## config.mk

```make
export PLATFORM = asap7
export DESIGN_NAME = apb_timer_master
export DESIGN_NICKNAME = d
export VERILOG_FILES = /design/src/rtl/apb_timer_master.sv
export SDC_FILE = /design/constraint.sdc
export NUM_CORES = 1
export LEC_CHECK = 0
export BUFFER_PORTS_ARGS = -buffer_cell BUFx2_ASAP7_75t_R
export CAP_MARGIN = 10
export CORE_MARGIN = 1
export CORE_UTILIZATION = 55
export CORNER = BC
export CTS_CLUSTER_SIZE = 8
export DETAILED_ROUTE_END_ITERATION = 8
export PLACE_DENSITY = 0.87
export RECOVER_POWER = 100
export SLEW_MARGIN = 20
export SYNTH_ARGS = -nofsm -noshare
export SYNTH_HDL_FRONTEND = slang
export SYNTH_SLANG_ARGS = --single-unit
```

## constraint.sdc

```tcl
# times in ps, capacitances in fF
create_clock -name sys_clk -period 480 [get_ports sys_clk]
set_clock_uncertainty 15 [all_clocks]
set_input_delay 96 -clock sys_clk [delete_from_list [all_inputs] [get_ports sys_clk]]
set_output_delay 96 -clock sys_clk [all_outputs]
set_load 1 [all_outputs]
```

## src/rtl/apb_timer_master.sv

```systemverilog
// APB requester for the timer completer port: turns single valid/ready commands into
// SETUP/ACCESS transfers and returns read data / error status through a one-deep response register.
`timescale 1ns/1ps
module apb_timer_master #(
  parameter int ADDR_W  = 12,
  parameter int DATA_W  = 32,
  parameter int TIMEOUT = 255
) (
  input  logic                sys_clk,
  input  logic                sys_rst,
  input  logic                cmd_valid,
  output logic                cmd_ready,
  input  logic                cmd_write,
  input  logic [ADDR_W-1:0]   cmd_addr,
  input  logic [DATA_W-1:0]   cmd_wdata,
  input  logic [DATA_W/8-1:0] cmd_strb,
  output logic                rsp_valid,
  input  logic                rsp_ready,
  output logic [DATA_W-1:0]   rsp_rdata,
  output logic                rsp_err,
  output logic                rsp_timeout,
  output logic                tim_psel,
  output logic                tim_penable,
  output logic                tim_pwrite,
  output logic [ADDR_W-1:0]   tim_paddr,
  output logic [DATA_W-1:0]   tim_pwdata,
  output logic [DATA_W/8-1:0] tim_pstrb,
  input  logic                tim_pready,
  input  logic                tim_pslverr,
  input  logic [DATA_W-1:0]   tim_prdata
);

  localparam int CNT_W = (TIMEOUT < 1) ? 1 : $clog2(TIMEOUT + 1);
  localparam logic [CNT_W-1:0] CNT_LIMIT = CNT_W'(TIMEOUT);

  typedef enum logic [1:0] {IDLE, SETUP, ACCESS} state_e;

  state_e               state_q;
  logic [CNT_W-1:0]     cnt_q;
  logic [CNT_W-1:0]     cnt_d;
  logic                 psel_q;
  logic                 penable_q;
  logic                 pwrite_q;
  logic [ADDR_W-1:0]    paddr_q;
  logic [DATA_W-1:0]    pwdata_q;
  logic [DATA_W/8-1:0]  pstrb_q;
  logic                 rsp_valid_q;
  logic [DATA_W-1:0]    rsp_rdata_q;
  logic                 rsp_err_q;
  logic                 rsp_timeout_q;
  logic                 accept;
  logic                 done_ok;
  logic                 done_to;

  assign cmd_ready = (state_q == IDLE) && (!rsp_valid_q || rsp_ready);
  assign accept    = cmd_valid && cmd_ready;

  // cnt_d is the wait count including the current pready-low cycle; it saturates
  assign cnt_d   = (cnt_q == {CNT_W{1'b1}}) ? cnt_q : cnt_q + CNT_W'(1);
  assign done_ok = (state_q == ACCESS) && tim_pready;
  assign done_to = (state_q == ACCESS) && !tim_pready && (TIMEOUT != 0) && (cnt_d == CNT_LIMIT);

  always_ff @(posedge sys_clk or posedge sys_rst) begin
    if (sys_rst) begin
      state_q       <= IDLE;
      cnt_q         <= '0;
      psel_q        <= 1'b0;
      penable_q     <= 1'b0;
      pwrite_q      <= 1'b0;
      paddr_q       <= '0;
      pwdata_q      <= '0;
      pstrb_q       <= '0;
      rsp_valid_q   <= 1'b0;
      rsp_rdata_q   <= '0;
      rsp_err_q     <= 1'b0;
      rsp_timeout_q <= 1'b0;
    end else begin
      // a completion on the same edge as a consume overwrites the old response
      if (done_ok || done_to) begin
        rsp_valid_q   <= 1'b1;
        rsp_rdata_q   <= (done_ok && !pwrite_q) ? tim_prdata : '0;
        rsp_err_q     <= done_to | tim_pslverr;
        rsp_timeout_q <= done_to;
      end else if (rsp_ready) begin
        rsp_valid_q   <= 1'b0;
      end

      case (state_q)
        IDLE: begin
          if (accept) begin
            pwrite_q  <= cmd_write;
            paddr_q   <= cmd_addr;
            pwdata_q  <= cmd_wdata;
            pstrb_q   <= cmd_write ? cmd_strb : '0;
            psel_q    <= 1'b1;
            penable_q <= 1'b0;
            cnt_q     <= '0;
            state_q   <= SETUP;
          end
        end
        SETUP: begin
          penable_q <= 1'b1;
          state_q   <= ACCESS;
        end
        ACCESS: begin
          if (done_ok || done_to) begin
            psel_q    <= 1'b0;
            penable_q <= 1'b0;
            state_q   <= IDLE;
          end else begin
            cnt_q <= cnt_d;
          end
        end
        default: state_q <= IDLE;
      endcase
    end
  end

  assign tim_psel    = psel_q;
  assign tim_penable = penable_q;
  assign tim_pwrite  = pwrite_q;
  assign tim_paddr   = paddr_q;
  assign tim_pwdata  = pwdata_q;
  assign tim_pstrb   = pstrb_q;
  assign rsp_valid   = rsp_valid_q;
  assign rsp_rdata   = rsp_rdata_q;
  assign rsp_err     = rsp_err_q;
  assign rsp_timeout = rsp_timeout_q;

endmodule

```

# Word-level counts from Yosys, hierarchy flattened
# Cells that the tools add are included.
dict set report classes {
  addsub 1
  eq_ne 7
  muxes 16
  bitwise 1
  reduce_logical 20
}
# op n
set op_table {}
lappend op_table {{$mux W32} 1}
lappend op_table {{$mux W8} 3}
lappend op_table {{$eq A8 B8 Y1 const B} 2}
lappend op_table {{$pmux W8 S2} 1}
lappend op_table {{$reduce_and A3 Y1} 3}
lappend op_table {{$add A8 B1 Y8 const B} 1}
lappend op_table {{$logic_and A1 B1 Y1} 6}
lappend op_table {{$pmux W2 S3} 1}
lappend op_table {{$mux W1} 5}
lappend op_table {{$mux W2} 2}
lappend op_table {{$mux W4} 1}
lappend op_table {{$ne A2 B2 Y1 const B} 2}
lappend op_table {{$reduce_and A2 Y1} 2}
lappend op_table {{$reduce_bool A2 Y1} 2}
lappend op_table {{$logic_not A1 Y1} 3}
lappend op_table {{$pmux W1 S3} 1}
lappend op_table {{$reduce_bool A3 Y1} 1}
lappend op_table {{$eq A2 B1 Y1 const B} 1}
lappend op_table {{$eq A2 B2 Y1 const B} 1}
lappend op_table {{$logic_not A2 Y1} 1}
lappend op_table {{$logic_or A1 B1 Y1} 2}
lappend op_table {{$ne A2 B1 Y1 const B} 1}
lappend op_table {{$pmux W1 S2} 1}
lappend op_table {{$or A1 B1 Y1} 1}
dict set report totals {
  regBits 96
  in_bits 87
  output_inout_bits 87
  word_cells 57
}

# Depth between registers and ports, before layout
# Gate-level depths: netlist of run 1.
dict set report depth {
  ltp_word 7
  ltp_mapped 9
  mapped_depth_nobuf 6
}

# Worst setup path after synthesis of run 1
# OpenSTA, ideal clock, no wires.
dict set report synth_timing {
  path_kind {input to output}
  start {input rsp_ready}
  end {output cmd_ready}
  arrival_time_ps 164.2
  slack_ps 204.8
  cell_stages 3
  path_cell_list {OA211x2 BUFx2 BUFx2}
}
dict set report synth_via {
  elab_chain_cells 2
}
# element line_no
set synth_rtl {}
lappend synth_rtl {{start: declaration} 18} ;# input logic rsp_ready,
lappend synth_rtl {{$logic_or A1 B1 Y1} 55} ;# assign cmd_ready = (state_q == IDLE) && (!rsp_valid_q || rsp_ready);
lappend synth_rtl {{$logic_and A1 B1 Y1} 55}
lappend synth_rtl {{end: declaration} 12} ;# output logic cmd_ready,
# Every way passes these cells.

# Worst setup path in the final report of run 1
dict set report layout_timing {
  start {register state_q[1]}
  end {output cmd_ready}
}
dict set report layout_via {
  elab_chain_cells 2
}
# element line_no
set layout_rtl {}
lappend layout_rtl {{start: declaration} 38} ;# state_e state_q;
lappend layout_rtl {{start signal: assignment} 65} ;# state_q <= IDLE;
lappend layout_rtl {{start signal: assignment} 98} ;# state_q <= SETUP;
lappend layout_rtl {{start signal: assignment} 103} ;# state_q <= ACCESS;
lappend layout_rtl {{$logic_not A2 Y1} 55}
lappend layout_rtl {{$logic_and A1 B1 Y1} 55}
# Every way passes these cells.

==> metrics.csv, run 1 <==
stage,metric,value,unit
sta,min_period,355.1,ps
place,place_area,79.62,um^2
sta,rsz0062_at_grt,no,
floorplan,rows,39,
routing,wl_m2,426,um
worst_setup_path,cp_top_family,buffers and inverters,
sta,tightest_slew,347.5,ps
place,place_congestion,0.5481,
worst_setup_path,cp-end-kind,output port,
worst_setup_path,max_stage_delay,59,ps
run_status,outcome,"finished, violations left",
run_status,violations,max-slew violations,
final_layout,final_area,81.04,um^2
floorplan,core,112.0,um^2
synth,synth.yosys.seq_area_share,0.5815,
routing,ant_nets,0,
routing,wl_m3,643,um
hold_path,hold_class,reg2reg,
synth,yosysUniqueCellTypes,21,
synth,yosysTopAreaCell,DFFASRHQNx1,
synth,synthesis.area,62.58,um^2
worst_setup_path,critPathSlowestCell,DFFASRHQNx1,
global_routing,track_usage,0.1007,
final_layout,area_growth,29.50,%
clocking,clock-sinks,96,
global_routing,overflow,0,
routing,num_vias,4951,
floorplan,die_w,12.67,um
synth,syn_inst,419,
worst_setup_path,cp.arrival,244,ps
power_and_ir_drop,power.total,1364,uW
sta,setup_viol,0,
power_and_ir_drop,p_per_area,16830,nW/um^2
worst_setup_path,worstPathMaxFanout,46,
floorplan,start_util,0.5586,
global_routing,grt_pass1_wl,2.136,mm
power_and_ir_drop,p_seq_frac,0.408,
job,cap_viol_max_count,0,
worst_setup_path,critPathKind,reg2out,
routing,drc,0,
sta,slew_headroom,-0.08581,
clocking,cts_setup_buffers,0,
place,io_buffers,173,
worst_setup_path,crit_chain,OA211x2 > BUFx2 > BUFx2,
routing,top_layer_used,M5,
floorplan,die_area,160.4,um^2
synth,synthDominantCellAreaShare,0.5815,
power_and_ir_drop,p_switching,460.9,uW
power_and_ir_drop,swShare,0.3379,
power_and_ir_drop,peakVddDrop,0.007065,V
synth,yosys_warnings,1,
global_routing,grt_max_degree,97,
sta,tns,0,ps
routing,viasPerCell,6.566,
floorplan,die_h,12.67,um
power_and_ir_drop,p_comb_frac,0.468,
sta,period_share,0.7398,
routing,dr_wl_m4,185,um
clocking,cts.path.max_buffers,2,
place,placed_cells,740,
clocking,cts.clk_slew.worst_paths,19,ps
sta,hold_violations,0,
place,dp_hpwl,1.019,mm
sta,drv_slew,43,
synth,ys_ff_latch,96,
clocking,cts_buffers,9,
routing,routed_wl,1.367,mm
worst_setup_path,cp_common_cell,BUFx2,
floorplan,ioPinCount,174,
synth,synthTopCellsByArea,"DFFASRHQNx1, OA21x2, AO21x1",
clocking,clk_latency,48,ps
synth,syn_area_per_cell,0.1493,um^2
clocking,cts-root-buf,BUFx4,
clocking,ctsHoldBuffers,0,
routing,wl_per_cell,1.813,um
routing,firstDrtPassIters,4,
routing,first_iter_violations,156,
worst_setup_path,crit_buf_inv,2,
final_layout,instances_no_fill,754,
power_and_ir_drop,p_int,903.2,uW
hold_path,min_path_cells,1,
sta,fmax,2.816,GHz
clocking,cts.repair.resized,0,
final_layout,diodes,0,
final_layout,nets,760,
worst_setup_path,r2r_cells,6,
clocking,cts_tree,built,
final_layout,drive_above_1_share,0.3802,
worst_setup_path,startpoint_type,flop,
power_and_ir_drop,p_clk_frac,0.124,
global_routing,grt_pass1_vias,4652,
final_layout,final_util,0.7234,
worst_setup_path,cp.required,369,ps
power_and_ir_drop,power_leakage,0.03415,uW
clocking,htree_levels,3,
worst_setup_path,worst-path-stages,3,
## cells in the mapped netlist
cell	n
INVx1	99
DFFASRHQNx1	96
AO21x1	55
OA21x2	51
AO32x1	38
BUFx2	24
AND2x2	7
NAND2x1	7
NOR2x1	6
OAI21x1	6
AND3x1	5
OR3x1	5
BUFx6f	4
OR4x1	4
OA211x2	3
OR2x2	3
AND4x1	2
AND2x4	1
AND5x1	1
OA31x2	1
TIEHIx1	1
## cells by family after synthesis
kind of cell	synth area share
and+or+nand+nor	0.06011
AOI/OAI and AO/OA	0.2512
buffers and inverters	0.1065
other	0.0006990
DFF	0.5815
## metrics by stage
stage                     hold WS, ps  worst slack, ps
after global placement          22.82            134.5
after floorplan                 21.86            193.2
after global routing            24.15            116.2
after CTS                       23.40            149.7
final                           23.42            124.9
after detailed placement        23.36            131.1
## sequential cells by signal, summed over array words and instances (netlist names), 2 cells and up
register and flops:
cnt_q 8, rsp_rdata 32, state_q 2, tim_paddr 12
tim_pstrb 4, tim_pwdata 32
## routing by layer
layer  global-route usage  vias to the layer above
M6                      0                        0
M4                0.02650                      112
M7                      0                        -
M1                      -                     1801
M5                0.06058                        0
M2                 0.2213                     2549
M3                 0.1928                      489
## final cells by class
cell class	instances	area, um^2
Sequential cell	96	36.39
Fill cell	547	30.98
Multi-Input combinational cell	195	19.42
Timing Repair Buffer	176	12.83
Inverter	99	4.345
Tie cell	96	4.199
Tap cell	78	2.274
Clock buffer	12	1.400
Clock inverter	2	0.1750
## cell usage in the layout, fill, tap and decap left out, drive strengths merged
master,n
AO32,38
OAI21,6
OR4,4
AND3,5
AND4,2
INV,101
NOR2,6
OA31,1
AND2,8
DFFASRHQN,96
OA211,3
OA21,51
NAND2,7
AO21,55
OR3,5
AND5,1
OR2,3
BUF,188
TIEHI,96
## path summary, 6_finish.rpt
path / startpoint / to / slack [ps]
worst max register to register: cnt_q[0] / cnt_q[1] / 179
worst min-delay path: rsp_timeout / rsp_timeout / 23
worst max-delay path: state_q[1] / cmd_ready / 125
worst min register to register: rsp_timeout / rsp_timeout / 23
max in group asynchronous: sys_rst / state_q[1] / 258
min in group asynchronous: sys_rst / tim_paddr[4] / 102
## worst reg2reg max path: cells and delay by family (launching register included)
kind,cells,stage delay [ps]
and+or+nand+nor,3,121
DFF,1,64
AOI/OAI and AO/OA,3,97
## power groups by stage
stage               combinational (uW)  clock (uW)  sequential [uW]
finish                             638         169              557
global route                       668         178              564
CTS                                644         171              556
detailed placement                 642           0              566
global placement                   634           0              563
floorplan                          473           0              545
(Power assumes the default switching activity.)
==> inputs of run 2 (changes only) <==
--- a/config.mk
+++ b/config.mk
@@ -8,11 +8,11 @@
 export BUFFER_PORTS_ARGS = -buffer_cell BUFx2_ASAP7_75t_R
 export CAP_MARGIN = 10
 export CORE_MARGIN = 1
-export CORE_UTILIZATION = 55
+export CORE_UTILIZATION = 46
 export CORNER = BC
 export CTS_CLUSTER_SIZE = 8
 export DETAILED_ROUTE_END_ITERATION = 8
-export PLACE_DENSITY = 0.87
+export PLACE_DENSITY = 0.78
 export RECOVER_POWER = 100
 export SLEW_MARGIN = 20
 export SYNTH_ARGS = -nofsm -noshare
==> constraint.sdc (replaced) <==
# times in ps, capacitances in fF
create_clock -name sys_clk -period 310 [get_ports sys_clk]
set_clock_uncertainty 15 [all_clocks]
set_input_delay 62 -clock sys_clk [delete_from_list [all_inputs] [get_ports sys_clk]]
set_output_delay 62 -clock sys_clk [all_outputs]
set_load 1 [all_outputs]
==> metrics.csv, run 2 (synthesized netlist as in run 1, its figures left out) <==
stage,metric,value,unit,change
run_status,outcome,"complete, no violations",,
clocking,clk_latency,49,ps,about the same
place,place_congestion,0.5781,,+5.5%
final_layout,nets,769,,+1.2%
final_layout,layout_common_cells,"BUFx2, INVx1, DFFASRHQNx1, TIEHIx1, AO21x1",,
power_and_ir_drop,power.total,2168,uW,+59%
global_routing,track_usage,0.09534,,-0.005387
clocking,clock-sinks,96,,unchanged
clocking,cts_tree,built,,
worst_setup_path,cp-endpoint,rsp_rdata[7],,
routing,ant_nets,0,,unchanged
worst_setup_path,r2r_cells,6,,unchanged
routing,firstDrtPassIters,4,,unchanged
hold_path,hold_class,in2reg,,
final_layout,nFillCells,703,,+29%
sta,tightest_slew,179.4,ps,-168.1 ps
place,placed_cells,754,,+1.9%
final_layout,drive_above_1_share,0.3886,,+0.008469
power_and_ir_drop,peakVddDrop,0.005982,V,-15%
sta,setup_viol,0,,unchanged
sta,fmax,3.533,GHz,
sta,min_period,283.1,ps,
floorplan,die_area,186.7,um^2,+16%
routing,num_vias,5021,,+1.4%
worst_setup_path,startpoint_type,flop,,
place,place_ws,44.63,ps,-86.45 ps
global_routing,grt_pass1_wl,2.247,mm,+5.2%
routing,first_iter_violations,205,,+31%
final_layout,final_common_cell,BUFx2,,
final_layout,area_growth,31.66,%,
floorplan,core,131.7,um^2,+18%
final_layout,final_area,82.39,um^2,+1.7%
routing,viasPerCell,6.512,,-0.82%
sta,period_share,0.9132,,
place,place_area,80.61,um^2,+1.2%
floorplan,rows,42,,+7.7%
global_routing,grt_pass1_vias,4567,,-1.8%
clocking,ctsHoldBuffers,0,,unchanged
worst_setup_path,cp.required,339,ps,-30 ps
worst_setup_path,r2r_slack,27,ps,-152 ps
sta,hold_violations,0,,unchanged
sta,rsz0062_at_grt,no,,
routing,dr_wl_m4,175,um,-5.4%
clocking,cts_setup_buffers,0,,unchanged
floorplan,start_util,0.4753,,-0.08333
worst_setup_path,cp-end-kind,flop,,
power_and_ir_drop,power_leakage,0.03536,uW,+3.5%
floorplan,die_w,13.66,um,+7.9%
routing,routed_wl,1.446,mm,+5.8%
worst_setup_path,worstPathMaxFanout,25,,-46%
final_layout,diodes,0,,unchanged
worst_setup_path,reg2reg_to,rsp_rdata[7],,
place,dp_hpwl,1.090,mm,+7.0%
place,io_buffers,173,,unchanged
global_routing,grt_max_degree,54,,-44%
worst_setup_path,worstSetupStartpoint,cnt_q[2],,
routing,drc,0,,unchanged
power_and_ir_drop,p_per_area,26310,nW/um^2,+56%
routing,wl_per_cell,1.875,um,+3.4%
job,cap_viol_max_count,0,,unchanged
worst_setup_path,rr_startpoint,cnt_q[2],,
routing,wl_m3,683,um,+6.2%
clocking,cts.clk_slew.worst_paths,21,ps,+3 ps
clocking,cts.repair.resized,0,,unchanged
final_layout,instances_no_fill,771,,+2.3%
floorplan,die_h,13.66,um,+7.9%
worst_setup_path,critPathKind,reg2reg,,
clocking,cts-root-buf,BUFx4,,
sta,fin_ws,26.92,ps,-97.98 ps
sta,slew_headroom,0.4394,,+0.5252
global_routing,overflow,0,,unchanged
clocking,htree_levels,3,,unchanged
sta,drv_slew,0,,-100%
floorplan,ioPinCount,174,,unchanged
routing,wl_m2,472,um,+11%
sta,tns,0,ps,unchanged
clocking,cts.path.max_buffers,2,,unchanged
worst_setup_path,cp.arrival,312,ps,+68 ps
clocking,cts_buffers,9,,unchanged
-- run 2: cell count changes in the layout (fill, tap and decap cells not counted) --
cell,delta
INVx2,-1
BUFx12,+2
INVx1,+1
BUFx6f,+1
INVx4,+2
BUFx3,+7
BUFx8,-1
INVx5,-1
BUFx2,+1
-- run 2: critical path, stage by stage (launching register included) --
cell and delay (ps):
DFFASRHQNx1 56, OR4x1 51, OA21x2 24, OR4x1 28, OA21x2 38, BUFx2 36, AO32x1 28
-- run 2: cell type report --
class / count / area (um^2) / share of cell area
Clock buffer: 13 / 1.691 / 0.02053
Clock inverter: 3 / 0.2479 / 0.003008
Inverter: 99 / 4.330 / 0.05256
Multi-Input combinational cell: 195 / 19.42 / 0.2357
Sequential cell: 96 / 36.39 / 0.4417
Tap cell: 84 / 2.449 / 0.02973
Tie cell: 96 / 4.199 / 0.05096
Timing Repair Buffer: 185 / 13.66 / 0.1658
-- run 2: layer usage --
| layer | vias up | GRT usage |
|---|---|---|
| M1 | 1821 | - |
| M2 | 2626 | 0.2114 |
| M3 | 457 | 0.1811 |
| M4 | 115 | 0.03156 |
| M5 | 2 | 0.04866 |
| M6 | 0 | 0 |
| M7 | - | 0 |
-- run 2: metrics by stage --
stage / util / hold WS [ps]
4_1_cts: 0.6270 / 1.524
2_1_floorplan: - / 21.86
5_1_grt: 0.6258 / 6.166
3_5_place_dp: 0.6123 / 23.30
6_report: 0.6258 / 9.843
3_3_place_gp: 0.6123 / 22.81
-- run 2: power by group --
group	total [uW]	switching [uW]	internal [uW]
sequential	833	75.6	757
combinational	1030	498	537
clock	300	156	144
total	2170	729	1440
-- run 2: how the worst min path moves through the flow --
stage | start | end | slack, ps | depth (start not counted)
final | cmd_addr[10] | tim_paddr[10] | 10 | 2
after floorplan | rsp_timeout | rsp_timeout | 22 | 1
after CTS | rsp_ready | rsp_valid | 2 | 2
after global routing | cmd_addr[6] | tim_paddr[6] | 6 | 2
after global placement | rsp_timeout | rsp_timeout | 23 | 1
after detailed placement | rsp_timeout | rsp_timeout | 23 | 1
